--- src/rtl/spi_arb.sv ---
// rtl/spi_arb.sv - two-client round-robin arbiter in front of a single SPI monarch
// One transaction in flight at a time; abandoned with err=1 and rsp=FFFF if the monarch stalls.
module spi_arb #(
    parameter int TIMEOUT_CYC = 1024
) (
    input  logic        clk,
    input  logic        rst,
    input  logic        req0,
    input  logic [15:0] cmd0,
    input  logic        req1,
    input  logic [15:0] cmd1,
    output logic        ack0,
    output logic        ack1,
    output logic [15:0] rsp,
    output logic        err,
    output logic        busy,
    output logic        spi_wrt,
    output logic [15:0] spi_cmd,
    input  logic        spi_done,
    input  logic [15:0] spi_rd_data
);

    localparam logic [1:0] S_IDLE   = 2'd0;
    localparam logic [1:0] S_LAUNCH = 2'd1;
    localparam logic [1:0] S_WAIT   = 2'd2;
    localparam logic [1:0] S_RESP   = 2'd3;

    localparam logic [15:0] TO_LAST = 16'(TIMEOUT_CYC - 1);

    logic [1:0]  state;
    logic        id;
    logic        last;
    logic [15:0] cnt;
    logic        grant_id;

    // On a tie the client that was not served last wins; otherwise the lone requester.
    always_comb begin
        grant_id = req1;
        if (req0 && req1) begin
            grant_id = ~last;
        end
    end

    always_ff @(posedge clk or posedge rst) begin
        if (rst) begin
            state   <= S_IDLE;
            id      <= 1'b0;
            last    <= 1'b1;
            cnt     <= 16'h0000;
            ack0    <= 1'b0;
            ack1    <= 1'b0;
            rsp     <= 16'h0000;
            err     <= 1'b0;
            busy    <= 1'b0;
            spi_wrt <= 1'b0;
            spi_cmd <= 16'h0000;
        end else begin
            spi_wrt <= 1'b0;
            ack0    <= 1'b0;
            ack1    <= 1'b0;
            case (state)
                S_IDLE: begin
                    if (req0 || req1) begin
                        id      <= grant_id;
                        spi_cmd <= grant_id ? cmd1 : cmd0;
                        spi_wrt <= 1'b1;
                        busy    <= 1'b1;
                        state   <= S_LAUNCH;
                    end
                end
                S_LAUNCH: begin
                    cnt   <= 16'h0000;
                    state <= S_WAIT;
                end
                S_WAIT: begin
                    // Completion is checked first so a done on the timeout cycle still succeeds.
                    if (spi_done) begin
                        rsp   <= spi_rd_data;
                        err   <= 1'b0;
                        ack0  <= ~id;
                        ack1  <= id;
                        state <= S_RESP;
                    end else if (cnt >= TO_LAST) begin
                        rsp   <= 16'hFFFF;
                        err   <= 1'b1;
                        ack0  <= ~id;
                        ack1  <= id;
                        state <= S_RESP;
                    end else if (cnt != 16'hFFFF) begin
                        cnt <= cnt + 16'd1;
                    end
                end
                S_RESP: begin
                    last  <= id;
                    busy  <= 1'b0;
                    state <= S_IDLE;
                end
                default: begin
                    busy  <= 1'b0;
                    state <= S_IDLE;
                end
            endcase
        end
    end

endmodule

--- config.mk ---
export PLATFORM = ihp-sg13g2
export DESIGN_NAME = spi_arb
export DESIGN_NICKNAME = d
export VERILOG_FILES = /design/src/rtl/spi_arb.sv
export SDC_FILE = /design/constraint.sdc
export NUM_CORES = 1
export LEC_CHECK = 0
export ABC_AREA = 1
export BUFFER_PORTS_ARGS = -buffer_cell sg13g2_buf_2
export CAP_MARGIN = 20
export CELL_PAD_IN_SITES_DETAIL_PLACEMENT = 1
export CELL_PAD_IN_SITES_GLOBAL_PLACEMENT = 1
export CORE_ASPECT_RATIO = 0.6
export CORE_MARGIN = 20
export CORE_UTILIZATION = 36
export DETAILED_ROUTE_END_ITERATION = 12
export GPL_ROUTABILITY_DRIVEN = 0
export PLACE_DENSITY = 0.88
export SLEW_MARGIN = 20
export SYNTH_ARGS = -nofsm -noshare
export SYNTH_HDL_FRONTEND = slang
export SYNTH_SLANG_ARGS = --single-unit
--- constraint.sdc ---
create_clock -name clk -period 1.45 [get_ports clk]
set_input_delay 0.29 -clock clk [delete_from_list [all_inputs] [get_ports clk]]
set_output_delay 0.29 -clock clk [all_outputs]
set_load 0.05 [all_outputs]
==> metrics.txt, run 1 <==
vias per cell around 5.3; Fillers about 820; pre-CTS setup slack roughly 0.18 ns; synthesized flop and latch total 57; final setup fails 0; Die Wd about 190 um; Die Area 23630 sq um; area of the multi-input gates around 1300 sq um; Distinct cells, synth 21; count of final hold-check violations 0; initial antenna violation count 0; htree depth 4; Placeable Area ~12000 sq um; layout cell share with drive strength beyond 1 0.2788; post-route ant nets 0; # rows 22; Total Routing Usage GR 0.06435; syn_nets around 330; CTS resizes 0; relative slew slack 0.8769; Hold Path Class in -> reg; Post-CTS Repair Setup Buffers 0; clk sinks 57; CTS Hold Bufs 0; YS warnings 1; vias after detailed routing between 2000 and 2500; CP Max Fanout 5; TNS Setup 0 ns; FMAX 0.7877 GHz; Vert. Die Dim approximately 130 um; Final Cycle Share 0.8755; RSZ-0062 raised after global routing false; clock transition at the registers of the reported paths approximately 0.030 ns; DRC 0; synth-to-layout area growth 37.93%; vias in the first global route around 2500; # Taps 0; mean area per synthesized cell ~16 sq um; # diodes 0; I/O Buffers 89; CP Data Arrival Time 1.44 ns; Slew Viols, Final 0; Synth Instances 281; critical path required time between 1.5 and 2 ns; placed cells 392; max-fanout violation count 1; total grt overflow 0; Worst setup SP type flip-flop; starting density of the core 0.3797; TritonCTS Buffers 17; fin crit period ~1.3 ns; Worst Clk Skew approximately 0.017 ns; CP Capture Type flip-flop; CTS Root Buffer Type buf_8; status finished with violations; CTS tree done; share of the yosys chip area belonging to registers 0.6101; PwrDens roughly 1200 nW/um^2; P_leak 0.3636 uW; DP Wirelength 8673 um; post-DR wirelength/cell approximately 26 um; critical path class reg -> reg; setup slack after layout between 0.15 and 0.2 ns; register area roughly 2800 sq um; first-pass GRT wire length around 17000 um; final net count ~460; mapped cell area between 4000 and 5000 sq um; Max Cap Viol 0; Worst-Margin Slew around 0.31 ns; Iter 0 DRT Violations 139; clk buf depth 2; non-filler cells in the finished layout about 420; failing checks fanout limit; largest net degree at the start of global routing 17; drt total wl 10810 um; maximum vdd drop between 0.01 and 0.015 V; Ports 90; Initial DRT Pass Iterations 4; Skew-Pair Late Insertion Delay approximately 0.30 ns
==> worst max-delay path, cell delays in order, from the launching register on <==
cell,delay [ns]
dfrbpq_1,0.23
nand2_1,0.10
nor3_1,0.28
nand3_1,0.22
nor2_1,0.14
nand3_1,0.11
a21oi_1,0.07
==> layer usage <==
metal | vias to the layer above | wire length (um) | share of wire | global-route usage
Metal1 | 1203 | - | - | -
Metal2 | 982 | 5253 | 0.49 | 0.1469
Metal3 | 22 | 5462 | 0.51 | 0.1140
Metal4 | 0 | 98 | 0.0091 | 0
Metal5 | - | 0 | 0 | 0
==> layout by cell type (no fill, tap or decap), types with 2 or more instances in the layout <==
cell | synthesis | final
nand3_1 | 9 | 9
inv_2 | 2 | 3
buf_1 | 10 | 32
a21oi_1 | 19 | 19
nand2_1 | 39 | 39
inv_1 | 64 | 70
nor2b_1 | 4 | 4
nor2_1 | 14 | 14
dfrbpq_1 | 57 | 57
buf_16 | 0 | 16
buf_2 | 0 | 91
nand3b_1 | 2 | 2
nand2b_1 | 5 | 5
nand2_2 | 3 | 3
o21ai_1 | 14 | 14
a22oi_1 | 32 | 32
==> cell usage after synthesis <==
cell      number  area share
a21o_1         1      0.0028
a21oi_1       19       0.038
a22oi_1       32       0.076
buf_1         10       0.016
buf_4          1      0.0032
buf_8          1      0.0052
dfrbpq_1      57        0.61
inv_1         64       0.076
inv_2          2      0.0032
nand2_1       39       0.062
nand2_2        3      0.0071
nand2b_1       5      0.0099
nand3_1        9       0.018
nand3b_1       2      0.0056
nor2_1        14       0.022
nor2_2         1      0.0024
nor2b_1        4      0.0079
nor3_1         1      0.0020
nor3_2         1      0.0036
o21ai_1       14       0.028
or2_1          1      0.0020
==> final timing paths <==
| check | startpoint | endpoint | slack (ns) | cells after the start |
|---|---|---|---|---|
| worst max-delay path | cnt[3]$_DFFE_PP0P_ | cnt[9]$_DFFE_PP0P_ | 0.18 | 6 |
| worst min-delay path | spi_rd_data[11] | rsp[11]$_DFFE_PP0P_ | 0.16 | 3 |
| worst max register to register | cnt[3]$_DFFE_PP0P_ | cnt[9]$_DFFE_PP0P_ | 0.18 | 6 |
| worst min register to register | cnt[11]$_DFFE_PP0P_ | cnt[11]$_DFFE_PP0P_ | 0.26 | 2 |
| max in group asynchronous | rst | spi_cmd[14]$_DFFE_PP0P_ | 0.75 | 4 |
| min in group asynchronous | rst | rsp[10]$_DFFE_PP0P_ | 0.25 | 2 |
==> registers in the layout, indices dropped and copies added (netlist names) <==
signal / cells
rsp: 16
err: 1
ack0: 1
id: 1
busy: 1
ack1: 1
last: 1
spi_wrt: 1
spi_cmd: 16
state: 2
cnt: 16
==> report_power, final <==
group / total (uW) / internal (uW) / switching [uW]
Sequential: 3030 / 2850 / 183
Clock: 2270 / 1660 / 603
Combinational: 2070 / 601 / 1460
==> through the flow <==
| step | instance area [sq um] | hold slack, ns | utilization | total power [uW] |
|---|---|---|---|---|
| 2_1_floorplan | 4580 | 0.2486 | - | 4417 |
| 3_3_place_gp | 5527 | 0.2564 | 0.4585 | 5068 |
| 3_5_place_dp | 5527 | 0.2590 | 0.4585 | 5134 |
| 4_1_cts | 6314 | 0.1494 | 0.5238 | 7433 |
| 5_1_grt | 6314 | 0.1255 | 0.5238 | 7688 |
| 6_report | 6314 | 0.1606 | 0.5238 | 7365 |
==> logic make-up after synthesis <==
| family | count (synthesis) | synth area share |
|---|---|---|
| DFF | 57 | 0.6101 |
| AOI/OAI and AO/OA | 66 | 0.1440 |
| and+or+nand+nor | 80 | 0.1423 |
| buffers and inverters | 78 | 0.1035 |
==> final cells by class <==
type                    count  area share
clock buffers              17      0.1187
clock inverters             7    0.006034
inverters                  66     0.05776
multi-input cells         146      0.2078
flip-flops and latches     57      0.4422
repair buffers            123      0.1675
Power figures use the tool's default switching activity.
==> run 2: changes to the inputs <==
--- a/config.mk
+++ b/config.mk
@@ -12,10 +12,10 @@
 export CELL_PAD_IN_SITES_GLOBAL_PLACEMENT = 1
 export CORE_ASPECT_RATIO = 0.6
 export CORE_MARGIN = 20
-export CORE_UTILIZATION = 36
+export CORE_UTILIZATION = 39
 export DETAILED_ROUTE_END_ITERATION = 12
 export GPL_ROUTABILITY_DRIVEN = 0
-export PLACE_DENSITY = 0.88
+export PLACE_DENSITY = 0.9
 export SLEW_MARGIN = 20
 export SYNTH_ARGS = -nofsm -noshare
 export SYNTH_HDL_FRONTEND = slang
==> constraint.sdc (replaced) <==
create_clock -name clk -period 1.37 [get_ports clk]
set_input_delay 0.274 -clock clk [delete_from_list [all_inputs] [get_ports clk]]
set_output_delay 0.274 -clock clk [all_outputs]
set_load 0.05 [all_outputs]
==> run 2 against run 1 <==
Net effect: the flow still finishes with violations (fanout limit); cell area increased by 1.6%; global-route usage grew 1.1 points; die area down 5.7%; utilization up 5.5 points; fmax shrank 4.5%; sequential cell count stayed put; worst setup slack got worse by 0.14 ns; largest cell class unchanged; largest power group unchanged.
==> metrics.txt, run 2 (same netlist as run 1, synthesis figures left out) <==
final setup fails 0 (unchanged); I/O Buffers 89 (unchanged); first-pass GRT wire length 18580 um (+12%); Worst-Margin Slew 0.2253 ns (-0.08330 ns); TritonCTS Buffers 17 (unchanged); Total Routing Usage GR 0.07565 (+0.01130); vias after detailed routing 2439 (+11%); Die Wd 179.9 um (-3.1%); clk buf depth 2 (unchanged); DRC 0 (unchanged); Initial DRT Pass Iterations 4 (unchanged); PwrDens 1239 nW/um^2 (+6.2%); placed inst area 5523 sq um (about the same); Iter 0 DRT Violations 104 (-25%); post-route ant nets 0 (unchanged); maximum vdd drop 0.01255 V (+5.2%); Slew Viols, Final 0 (unchanged); Reg2Reg Depth 9 (+3); CP startpoint cnt[1]$_DFFE_PP0P_; CP Max Fanout 7 (+2); crit path to cnt[1]$_DFFE_PP0P_; fin crit period 1.329 ns (+0.05930 ns); count of final hold-check violations 0 (unchanged); Worst setup SP type flip-flop; commonest non-fill, non-tap cell in the layout buf_2; # diodes 0 (unchanged); vias per cell 5.752 (+8.4%); # Taps 0 (unchanged); CP Data Arrival Time 1.48 ns (+0.04 ns); starting density of the core 0.4129 (+0.03312); TNS Setup 0 ns (unchanged); initial antenna violation count 0 (unchanged); Max Cap Viol 0 (unchanged); CTS Hold Bufs 0 (unchanged); final net count 472 (+1.7%); FMAX 0.7526 GHz (-4.5%); status finished with violations; most frequent cells in the layout buf_2, inv_1, dfrbpq_1; reg-to-reg startpoint cnt[1]$_DFFE_PP0P_; Worst R2R End cnt[1]$_DFFE_PP0P_; max-fanout violation count 1 (unchanged); htree depth 4 (unchanged); DP Wirelength 9084 um (+4.7%); layout cell share with drive strength beyond 1 0.2972 (+0.01832); Final Cycle Share 0.9699 (+0.09441); fin util 0.5786 (+0.05485); Power Total 7951 uW (+8.0%); critical path class reg -> reg; CTS tree done; Hold Path Class in -> reg; Placeable Area 11090 sq um (-8.0%); r2r setup slk 0.04 ns (-0.14 ns); total grt overflow 0 (unchanged); drt total wl 12820 um (+19%); Vert. Die Dim 123.9 um (-2.7%); synth-to-layout area growth 40.15%; Worst Clk Skew 0.006149 ns (-0.01089 ns); relative slew slack 0.9101 (+0.03322); CP Capture Type flip-flop; P_leak 0.2958 uW (-19%); post-DR wirelength/cell 30.22 um (+16%); largest net degree at the start of global routing 17 (unchanged); clk sinks 57 (unchanged); CTS Root Buffer Type buf_8; critical path required time 1.52 ns (-0.11 ns); failing checks fanout limit; Skew-Pair Late Insertion Delay 0.29 ns (about the same); pre-CTS setup slack 0.02258 ns (-0.1578 ns); vias in the first global route 2589 (+3.3%); clock transition at the registers of the reported paths 0.03 ns (about the same); Ports 90 (unchanged); largest registers in the final layout cnt: 16 flops, rsp: 16 flops, spi_cmd: 16 flops; setup slack after layout 0.04125 ns (-0.1393 ns); Die Area 22290 sq um (-5.7%); # rows 21 (-4.5%); Final Cell Area 6416 sq um (+1.6%)
[run 2: cell types whose count changed in the layout (fill, tap and decap cells not counted), sizes merged]
| cell | previous run | this run |
|---|---|---|
| buf | 140 | 148 |
[run 2: how the worst min path moves through the flow]
stage | start | to | slack, ns | depth (start not counted)
2_1_floorplan | cnt[11]$_DFFE_PP0P_ | cnt[11]$_DFFE_PP0P_ | 0.25 | 2
3_3_place_gp | cnt[11]$_DFFE_PP0P_ | cnt[11]$_DFFE_PP0P_ | 0.26 | 2
3_5_place_dp | cnt[11]$_DFFE_PP0P_ | cnt[11]$_DFFE_PP0P_ | 0.26 | 2
4_1_cts | spi_rd_data[2] | rsp[2]$_DFFE_PP0P_ | 0.13 | 3
5_1_grt | spi_rd_data[2] | rsp[2]$_DFFE_PP0P_ | 0.13 | 3
6_report | spi_rd_data[2] | rsp[2]$_DFFE_PP0P_ | 0.15 | 3
[run 2: cell type report]
class	count	area, sq um
clock buffers	17	749.3
clock inverters	7	38.10
fillers	737	4672
inverters	66	364.7
multi-input cells	146	1319
flip-flops and latches	57	2792
repair buffers	131	1152
[run 2: stage by stage]
stage                     hold slack (ns)  cells
after CTS                          0.1343    413
after floorplan                    0.2486    281
after global routing               0.1330    424
after global placement             0.2562    389
after detailed placement           0.2634    389
final                              0.1550    424
[run 2: critical path: stages (launching register included)]
cell      delay, ns
dfrbpq_1       0.22
nand2_2        0.10
nor2_1         0.10
nand3_1        0.12
nand3_1        0.10
nand2_2        0.14
nand2_2        0.13
buf_2          0.14
nand2_1        0.09
o21ai_1        0.06
[run 2: what timing repair did]
item / 4_1_cts / 5_1_grt
pin swaps: 2 / 2
hold endpoints to repair: 0 / 0
endpoints found under the setup margin: 4 / 22
resized for setup: 3 / 6
gates cloned: 0 / 0
setup buffers: 0 / 11
[run 2: report_power, final]
part / internal [uW] / total, uW / switching, uW
clock: 1760 / 2410 / 654
combinational: 664 / 2280 / 1610
sequential: 3020 / 3260 / 242
total: 5440 / 7950 / 2510
[run 2: layer usage]
metal	part of all wire	routed length, um	track usage
Metal2	0.53	6843	0.1842
Metal3	0.45	5769	0.1241
Metal4	0.016	202	0
Metal5	0	0	0
==> run 3: changes to the inputs <==
--- a/config.mk
+++ b/config.mk
@@ -11,11 +11,12 @@
 export CELL_PAD_IN_SITES_DETAIL_PLACEMENT = 1
 export CELL_PAD_IN_SITES_GLOBAL_PLACEMENT = 1
 export CORE_ASPECT_RATIO = 0.6
-export CORE_MARGIN = 20
+export CORE_MARGIN = 22
 export CORE_UTILIZATION = 39
 export DETAILED_ROUTE_END_ITERATION = 12
 export GPL_ROUTABILITY_DRIVEN = 0
 export PLACE_DENSITY = 0.9
+export REMOVE_ABC_BUFFERS = 1
 export SLEW_MARGIN = 20
 export SYNTH_ARGS = -nofsm -noshare
 export SYNTH_HDL_FRONTEND = slang
==> run 3 against run 2 <==
Net effect: the flow still finishes with violations (fanout limit); fmax increased by 7.1%; critical endpoint is now cnt[4]$_DFFE_PP0P_; first-iteration DRC count decreased by 22%; die area increased by 5.5%; largest power group unchanged; clock skew decreased by 0.0015 ns; non-clock buffer count decreased by 9; final cell count decreased by 2.1%; worst setup slack improved by 0.088 ns; global-route usage decreased by 0.59 points; power decreased by 1.1%; critical path depth unchanged; worst hold slack about the same.
==> metrics.txt, run 3 (same netlist as run 1, synthesis figures left out) <==
status finished with violations; failing checks fanout limit; starting density of the core 0.3941 (-0.01877); Fillers 785 (+6.5%); final setup fails 0 (unchanged); # rows 22 (+4.8%); clk buf depth 2 (unchanged); post-route ant nets 0 (unchanged); CTS Root Buffer Type buf_8; Worst setup SP type flip-flop; Placeable Area 11620 sq um (+4.8%); fin util 0.5462 (-0.03239); largest net degree at the start of global routing 17 (unchanged); TritonCTS Buffers 17 (unchanged); FMAX 0.8057 GHz (+7.1%); total grt overflow 0 (unchanged); vias per cell 5.504 (-4.3%); maximum vdd drop 0.009801 V (-22%); P_leak 0.3352 uW (+13%); Final Cycle Share 0.9059 (-0.06397); Worst Clk Skew 0.004647 ns (-0.001503 ns); I/O Buffers 89 (unchanged); Initial DRT Pass Iterations 4 (unchanged); clock transition at the registers of the reported paths 0.03 ns (about the same); htree depth 4 (unchanged); Slew Viols, Final 0 (unchanged); Ports 90 (unchanged); wl on Metal2 6637 um (-3.0%); final net count 463 (-1.9%); fin crit period 1.241 ns (-0.08764 ns); Die Area 23520 sq um (+5.5%); CP Data Arrival Time 1.39 ns (-0.09 ns); relative slew slack 0.8141 (-0.09607); Skew-Pair Late Insertion Delay 0.29 ns (about the same); Hold Path Class in -> reg; DP Wirelength 8939 um (-1.6%); critical path class reg -> reg; CP Max Fanout 8 (+1); most frequent cells in the layout buf_2, inv_1, dfrbpq_1; synth-to-layout area growth 38.60%; Vert. Die Dim 127.9 um (+3.2%); clk sinks 57 (unchanged); commonest non-fill, non-tap cell in the layout buf_2; Worst-Margin Slew 0.4662 ns (+0.2409 ns); # diodes 0 (unchanged); vias in the first global route 2559 (-1.2%); # Taps 0 (unchanged); largest registers in the final layout cnt: 16 flops, rsp: 16 flops, spi_cmd: 16 flops; layout cell share with drive strength beyond 1 0.3036 (+0.006445); Total Routing Usage GR 0.06976 (-0.005888); Max Cap Viol 0 (unchanged); r2r setup slk 0.13 ns (+0.09 ns); vias after detailed routing 2284 (-6.4%); drt total wl 12000 um (-6.4%); Metal4 wire len 129 um (-36%); post-DR wirelength/cell 28.92 um (-4.3%); Iter 0 DRT Violations 81 (-22%); PwrDens 1239 nW/um^2 (about the same); RSZ-0062 raised after global routing false; first-pass GRT wire length 17980 um (-3.3%); max-fanout violation count 1 (unchanged); critical path required time 1.52 ns (about the same); count of final hold-check violations 0 (unchanged); CTS tree done; CP Capture Type flip-flop; Die Wd 183.9 um (+2.2%); initial antenna violation count 0 (unchanged); DRC 0 (unchanged); Metal3 WL 5233 um (-9.3%); TNS Setup 0 ns (unchanged)
==> run 3: metal layers <==
metal | track usage | part of all wire | vias up
Metal5 | 0 | 0 | -
Metal3 | 0.1131 | 0.44 | 23
Metal4 | 0 | 0.011 | 0
Metal2 | 0.1740 | 0.55 | 1055
Metal1 | - | - | 1206
==> run 3: through the flow <==
stage	cells	setup slack, ns	power, uW	hold slack (ns)	instance area, sq um
global placement	387	0.07630	5357	0.2556	5521
CTS	411	0.05713	7904	0.1344	6309
finish	415	0.1289	7864	0.1545	6345
global route	415	0.005802	8160	0.1350	6345
detailed placement	387	0.03451	5459	0.2647	5521
floorplan	269	-0.1111	4624	0.2486	4467
==> run 3: area by class of cell <==
class / count / area [sq um] / share of cell area
Clock buffer: 17 / 749.3 / 0.1181
Multi-Input combinational cell: 146 / 1312 / 0.2067
Sequential cell: 57 / 2792 / 0.4401
Timing Repair Buffer: 122 / 1090 / 0.1719
Clock inverter: 7 / 38.10 / 0.006005
Inverter: 66 / 362.9 / 0.05719
==> run 3: worst paths after layout <==
path / depth (start not counted) / to / startpoint
worst max-delay path: 9 / cnt[4]$_DFFE_PP0P_ / cnt[0]$_DFFE_PP0P_
worst min-delay path: 3 / rsp[9]$_DFFE_PP0P_ / spi_rd_data[9]
worst max register to register: 9 / cnt[4]$_DFFE_PP0P_ / cnt[0]$_DFFE_PP0P_
worst min register to register: 2 / cnt[15]$_DFFE_PP0P_ / cnt[15]$_DFFE_PP0P_
max in group asynchronous: 4 / ack0$_DFF_PP0_ / rst
min in group asynchronous: 2 / cnt[15]$_DFFE_PP0P_ / rst
==> run 3: worst max-delay path: stages, from the launching register on <==
cell and delay [ns]:
dfrbpq_1 0.22, nand2_2 0.10, nor2_1 0.08, nand3_1 0.11, nand3_1 0.10, nand2_2 0.11
nand2_2 0.11, buf_4 0.15, nand2_1 0.06, o21ai_1 0.05
==> run 3: where the power goes <==
group / switching (uW) / internal [uW] / total [uW]
logic: 1580 / 657 / 2230
clock network: 640 / 1760 / 2400
registers: 215 / 3020 / 3230
total: 2430 / 5430 / 7860
==> run 3: repair_timing <==
item | in CTS | in global routing
setup buffers | 0 | 4
hold endpoints to repair | 0 | 0
endpoints found under the setup margin | 0 | 18
gates resized for setup | 0 | 4
hold buffers | 0 | 0
